## src/rtl/alu_mc.sv

```systemverilog
// alu_mc: handshaked ALU with a registered result and flags, IDLE/BUSY/DONE control.
// Define ALU_MC_MULDIV_EN to add iterative MUL/DIVU/REMU (codes 9-11); undefined, those codes are illegal.
module alu_mc #(
  parameter int WIDTH = 8
) (
  input  logic             clk,
  input  logic             reset,
  input  logic [3:0]       alu_control,
  input  logic [WIDTH-1:0] a,
  input  logic [WIDTH-1:0] b,
  input  logic             in_valid,
  output logic             in_ready,
  output logic [WIDTH-1:0] alu_out,
  output logic             zero,
  output logic             carry,
  output logic             overflow,
  output logic             illegal,
  output logic             out_valid,
  input  logic             out_ready
);
  localparam int SHW = $clog2(WIDTH);

`ifdef ALU_MC_MULDIV_EN
  typedef enum logic [1:0] {S_IDLE, S_BUSY, S_DONE} state_e;
`else
  typedef enum logic [1:0] {S_IDLE, S_DONE} state_e;
`endif

  state_e           state_q;
  logic [WIDTH-1:0] alu_out_q;
  logic             zero_q, carry_q, overflow_q, illegal_q, out_valid_q;

  logic [WIDTH:0]   sum, dif;
  logic [SHW-1:0]   shamt;
  logic [WIDTH-1:0] res_d;
  logic             c_d, v_d, ill_d, multi_d;

  assign sum   = {1'b0, a} + {1'b0, b};
  assign dif   = {1'b0, a} - {1'b0, b};
  assign shamt = b[SHW-1:0];

  // Single-cycle result computed straight from the ports and registered on accept
  always_comb begin
    res_d   = '0;
    c_d     = 1'b0;
    v_d     = 1'b0;
    ill_d   = 1'b0;
    multi_d = 1'b0;
    case (alu_control)
      4'd0:  res_d = a & b;
      4'd1:  res_d = a | b;
      4'd2: begin
        res_d = sum[WIDTH-1:0];
        c_d   = sum[WIDTH];
        v_d   = (a[WIDTH-1] == b[WIDTH-1]) && (sum[WIDTH-1] != a[WIDTH-1]);
      end
      4'd3:  res_d = a << shamt;
      4'd4:  res_d = a >> shamt;
      4'd5:  res_d = $signed(a) >>> shamt;
      4'd6: begin
        res_d = dif[WIDTH-1:0];
        c_d   = dif[WIDTH];
        v_d   = (a[WIDTH-1] != b[WIDTH-1]) && (dif[WIDTH-1] != a[WIDTH-1]);
      end
      4'd7:  res_d = {{(WIDTH-1){1'b0}}, ($signed(a) < $signed(b))};
      4'd8:  res_d = {{(WIDTH-1){1'b0}}, (a < b)};
      4'd12: res_d = ~(a | b);
`ifdef ALU_MC_MULDIV_EN
      4'd9, 4'd10, 4'd11: multi_d = 1'b1;
`endif
      default: ill_d = 1'b1;
    endcase
  end

`ifdef ALU_MC_MULDIV_EN
  localparam logic [SHW-1:0] LAST = SHW'(WIDTH - 1);

  // acc: product accumulator / partial remainder; x: multiplicand / dividend->quotient; y: multiplier / divisor
  logic [1:0]       op_q;
  logic [SHW-1:0]   cnt_q;
  logic [WIDTH-1:0] acc_q, x_q, y_q;
  logic [WIDTH-1:0] acc_n, x_n, y_n, mres;
  logic [WIDTH:0]   rsh;
  logic             ge;

  always_comb begin
    rsh   = {acc_q, x_q[WIDTH-1]};
    ge    = (rsh >= {1'b0, y_q});
    acc_n = acc_q;
    x_n   = x_q;
    y_n   = y_q;
    if (op_q == 2'b01) begin
      acc_n = acc_q + (y_q[0] ? x_q : '0);
      x_n   = x_q << 1;
      y_n   = y_q >> 1;
    end else begin
      acc_n = ge ? WIDTH'(rsh - {1'b0, y_q}) : rsh[WIDTH-1:0];
      x_n   = {x_q[WIDTH-2:0], ge};
    end
    mres = (op_q == 2'b10) ? x_n : acc_n;
  end
`endif

  always_ff @(posedge clk) begin
    if (reset) begin
      state_q     <= S_IDLE;
      alu_out_q   <= '0;
      zero_q      <= 1'b1;
      carry_q     <= 1'b0;
      overflow_q  <= 1'b0;
      illegal_q   <= 1'b0;
      out_valid_q <= 1'b0;
    end else begin
      case (state_q)
        S_IDLE: if (in_valid) begin
`ifdef ALU_MC_MULDIV_EN
          if (multi_d) begin
            state_q <= S_BUSY;
            op_q    <= alu_control[1:0];
            cnt_q   <= '0;
            acc_q   <= '0;
            x_q     <= a;
            y_q     <= b;
          end else
`endif
          begin
            state_q     <= S_DONE;
            alu_out_q   <= res_d;
            zero_q      <= (res_d == '0);
            carry_q     <= c_d;
            overflow_q  <= v_d;
            illegal_q   <= ill_d;
            out_valid_q <= 1'b1;
          end
        end
`ifdef ALU_MC_MULDIV_EN
        S_BUSY: begin
          acc_q <= acc_n;
          x_q   <= x_n;
          y_q   <= y_n;
          cnt_q <= cnt_q + SHW'(1);
          if (cnt_q == LAST) begin
            state_q     <= S_DONE;
            alu_out_q   <= mres;
            zero_q      <= (mres == '0);
            carry_q     <= 1'b0;
            overflow_q  <= 1'b0;
            illegal_q   <= 1'b0;
            out_valid_q <= 1'b1;
          end
        end
`endif
        S_DONE: if (out_ready) begin
          state_q     <= S_IDLE;
          out_valid_q <= 1'b0;
        end
        default: state_q <= S_IDLE;
      endcase
    end
  end

  assign in_ready  = (state_q == S_IDLE);
  assign alu_out   = alu_out_q;
  assign zero      = zero_q;
  assign carry     = carry_q;
  assign overflow  = overflow_q;
  assign illegal   = illegal_q;
  assign out_valid = out_valid_q;
endmodule

```

## config.mk

```make
export PLATFORM = ihp-sg13g2
export DESIGN_NAME = alu_mc
export DESIGN_NICKNAME = d
export VERILOG_FILES = /design/src/rtl/alu_mc.sv
export SDC_FILE = /design/constraint.sdc
export NUM_CORES = 1
export LEC_CHECK = 0
export ABC_CLOCK_PERIOD_IN_PS = 1700
export BUFFER_PORTS_ARGS = -buffer_cell sg13g2_buf_2
export CAP_MARGIN = 5
export CORE_MARGIN = 20
export CORE_UTILIZATION = 30
export CTS_CLUSTER_SIZE = 4
export DETAILED_ROUTE_END_ITERATION = 10
export PLACE_DENSITY = 0.42
export SYNTH_ARGS = -nofsm -noshare
export SYNTH_HDL_FRONTEND = slang
export SYNTH_SLANG_ARGS = --single-unit
```

## constraint.sdc

```tcl
create_clock -name clk -period 1.7 [get_ports clk]
set_input_delay 0.085 -clock clk [delete_from_list [all_inputs] [get_ports clk]]
set_output_delay 0.085 -clock clk [all_outputs]
set_load 0.005 [all_outputs]
```

==> results.md <==
- Status: completed
- Worst skew pair latency: 180 ps
- Post-detail-place hpwl: 11.10 mm
- Tcrit/Tclk final: 91.46%
- Reg2reg end: zero
- Finished Layout Cells: 478
- Sequential-to-total area share from yosys stat: 13.48%
- Final min period: 1555 ps
- Critical path's slowest cell: mux4_1
- Cell leakage power: 628.1 nW
- Number of I/O pins: 38
- Grt Metal3 use: 10.31%
- Largest net degree at the start of global routing: 9
- CTS tree: done
- Initial drt markers: 126
- Die H: 165.5 um
- Max VDD drop: 0.003259 V
- R2R cell count: 8
- Die width: 165.5 um
- CP Max Fanout: 8
- Worst Max-Slew Pin Slew: 335.8 ps
- Final Setup Violations: 0
- Vias after detailed routing: 3089
- WL final: 13.04 mm
- Seq cells post-synth: 13
- N_taps: 0
- Hold path startpoint: reset
- Setup TNS Final: 0 ps
- Ys flop type: dfrbpq_1
- Metal3 wire len: 5.930 mm
- Root buffer cell: buf_4
- CTS Buf Count: 3
- Filler instances: 1073
- Pins over their slew limit: 0
- Detail Route Antenna Nets: 0
- Critical Path Source Type: input port
- DIE AREA: 27400 sq um
- Worst path max stage delay: 270 ps
- Vias in the first global route: 3189
- Skew final: 1.353 ps
- Ant diodes: 0
- Ys Warns: 1
- Final WS setup: 145.2 ps
- Final GP Congestion: 0.4792
- DR vias/cell: 6.462
- I/O Buffers: 37
- Share of layout cells above drive strength 1: 12.55%
- DRT Metal2 WL: 6.806 mm
- Post-place setup slack: -19.20 ps
- Row count: 32
- CTS Buffer Depth: 2
- Cell Count Post-Placement: 474
- Pwr/cell area: 194.7 nW/um^2
- Initial antenna violation count: 0
- Metal2 usage: 16.11%
- Syn Area/Cell: 11.73 sq um
- Final #Nets: 503
- DRC violations left: 0
- Hold path endpoint: alu_out[4]
- Pins over their fanout limit: 0
- Hold Crit Depth: 2
- Max Fclk: 0.6432 GHz
- Clk sinks: 13
- Crit path capture type: register
- Hold_buf cts: 0
- Post-Syn Instances: 403
- Synth-to-Final Area Change: 11.52%
- Total GRT Usage: 6.455%
- RSZ-0062 raised after global routing: no
- Crit Path Class: input port to register
- Hold WC Path Type: input port to register
- H-tree level count: 1
- Starting density of the core: 31.19%
- Total power: 1.026 mW
- WL Metal4: 303 um
- Area of the mapped netlist: 4727 sq um
- GRT busiest layer: Metal2
- TritonRoute pass-1 iters: 4
- R2R setup slack: 220 ps
- Metal4 GRT Util: 0.03356%
- Worst EP arrival: 1600 ps
- R2r startpoint: out_valid
- Post-CTS Resized: 0
- Wire length per cell: 27.28 um
- Crit path top cell by count: o21ai_1
- Post-CTS Setup Repair Bufs: 0
- Grt ovf: 0
- Global-route wire length before repair: 20.38 mm
- Critical Path RT: 1750 ps
- Worst-path clk slew: 50 ps
- # Max-Cap Violations: 0
- Cell Chain, Critical Path: buf_2 > buf_4 > mux4_1 > and4_1 > nor4_1 > o21ai_1 > a221oi_1 > and3_1 > nand4_1 > o21ai_1
- Hold_ws: 63.34 ps
- Endpoints failing hold: 0
- Core area: 15150 sq um
- Slew headroom: 86.61%
- Yosys cell types: 39
[routing by layer]
| layer | share of wire, % | vias to the layer above |
|---|---|---|
| Metal5 | 0 | - |
| Metal2 | 52 | 1451 |
| Metal1 | - | 1596 |
| Metal3 | 45 | 42 |
| Metal4 | 2.3 | 0 |
[sequential cells by signal, summed over array words and instances, names as in the netlist]
name       count
alu_out        8
carry          1
illegal        1
out_valid      1
overflow       1
zero           1
[through the flow]
step / util (%) / cell area, sq um
final: 34.78 / 5271
after floorplan: - / 4814
after detailed placement: 34.46 / 5222
after CTS: 34.78 / 5271
after global routing: 34.78 / 5271
after global placement: 34.46 / 5222
[Yosys cell counts, types with 2 or more instances]
cell type	number	share of area (%)
a21o_1	9	2.4
a21oi_1	23	4.4
a21oi_2	3	0.92
a221oi_1	21	6.4
a22oi_1	12	2.8
and2_1	9	1.7
and3_1	5	1.3
and4_1	3	0.92
buf_1	19	2.9
buf_2	17	3.3
buf_4	2	0.61
buf_8	3	1.5
dfrbpq_1	13	13
inv_1	15	1.7
mux2_1	18	6.9
mux4_1	6	4.8
nand2_1	39	6.0
nand2b_1	13	2.5
nand3_1	12	2.3
nand4_1	7	1.6
nor2_1	49	7.5
nor2b_1	10	1.9
nor3_1	8	1.5
nor4_1	14	3.2
o21ai_1	38	7.3
or2_1	8	1.5
or3_1	3	0.81
or4_1	3	0.92
xnor2_1	9	2.8
xor2_1	3	0.92
[critical path: cells and delay by family]
family	cells	cell delay, ps
multiplexers	1	270
AND/OR/NAND/NOR	4	610
buffers and inverters	2	230
AO/OA/AOI/OAI	3	410
[worst max-delay path by stage]
stage | slack, ps | cells past startpoint | start | to
2_1_floorplan | 310 | 10 | b[0] | zero
3_3_place_gp | 4 | 10 | b[0] | zero
3_5_place_dp | -20 | 10 | b[0] | zero
4_1_cts | 170 | 10 | b[0] | zero
5_1_grt | 70 | 10 | b[0] | zero
6_report | 150 | 10 | b[0] | zero
[power breakdown]
part | switching [mW] | internal [mW] | total (mW)
Combinational | 0.258 | 0.191 | 0.449
Clock | 0.0684 | 0.0670 | 0.136
Sequential | 0.00610 | 0.435 | 0.441
Total | 0.333 | 0.693 | 1.03
[cell type report]
| cell class | count | area, sq um | share of cell area [%] |
|---|---|---|---|
| Sequential cell | 13 | 636.9 | 12.08 |
| Multi-Input combinational cell | 331 | 3556 | 67.47 |
| Clock inverter | 1 | 5.443 | 0.1033 |
| Timing Repair Buffer | 101 | 845.5 | 16.04 |
| Clock buffer | 3 | 43.55 | 0.8262 |
| Inverter | 16 | 88.91 | 1.687 |
| Tie cell | 13 | 94.35 | 1.790 |
[cell usage in the layout, fill, tap and decap left out, types with 10 or more instances in the layout]
cell and n:
nand3_1 12, nand2_1 39, nand2b_1 13, a22oi_1 12, buf_2 45, a21oi_1 23
a221oi_1 21, o21ai_1 38, mux2_1 18, nor2b_1 10, inv_1 16, tiehi 13
dfrbpq_1 13, nor4_1 14, buf_1 53, nor2_1 49
[kinds of logic (layout without fill, tap and decap cells)]
logic type      count (synthesis)  count (layout)  synth area share, %
xor+xnor                       12              12                3.686
compound gates                106             106                24.25
flops                          13              13                13.48
buf+inv                        58             121                11.13
other cells                     1              13               0.1536
mux                            24              24                11.75
simple gates                  189             189                35.55
Power figures use the tool's default switching activity.
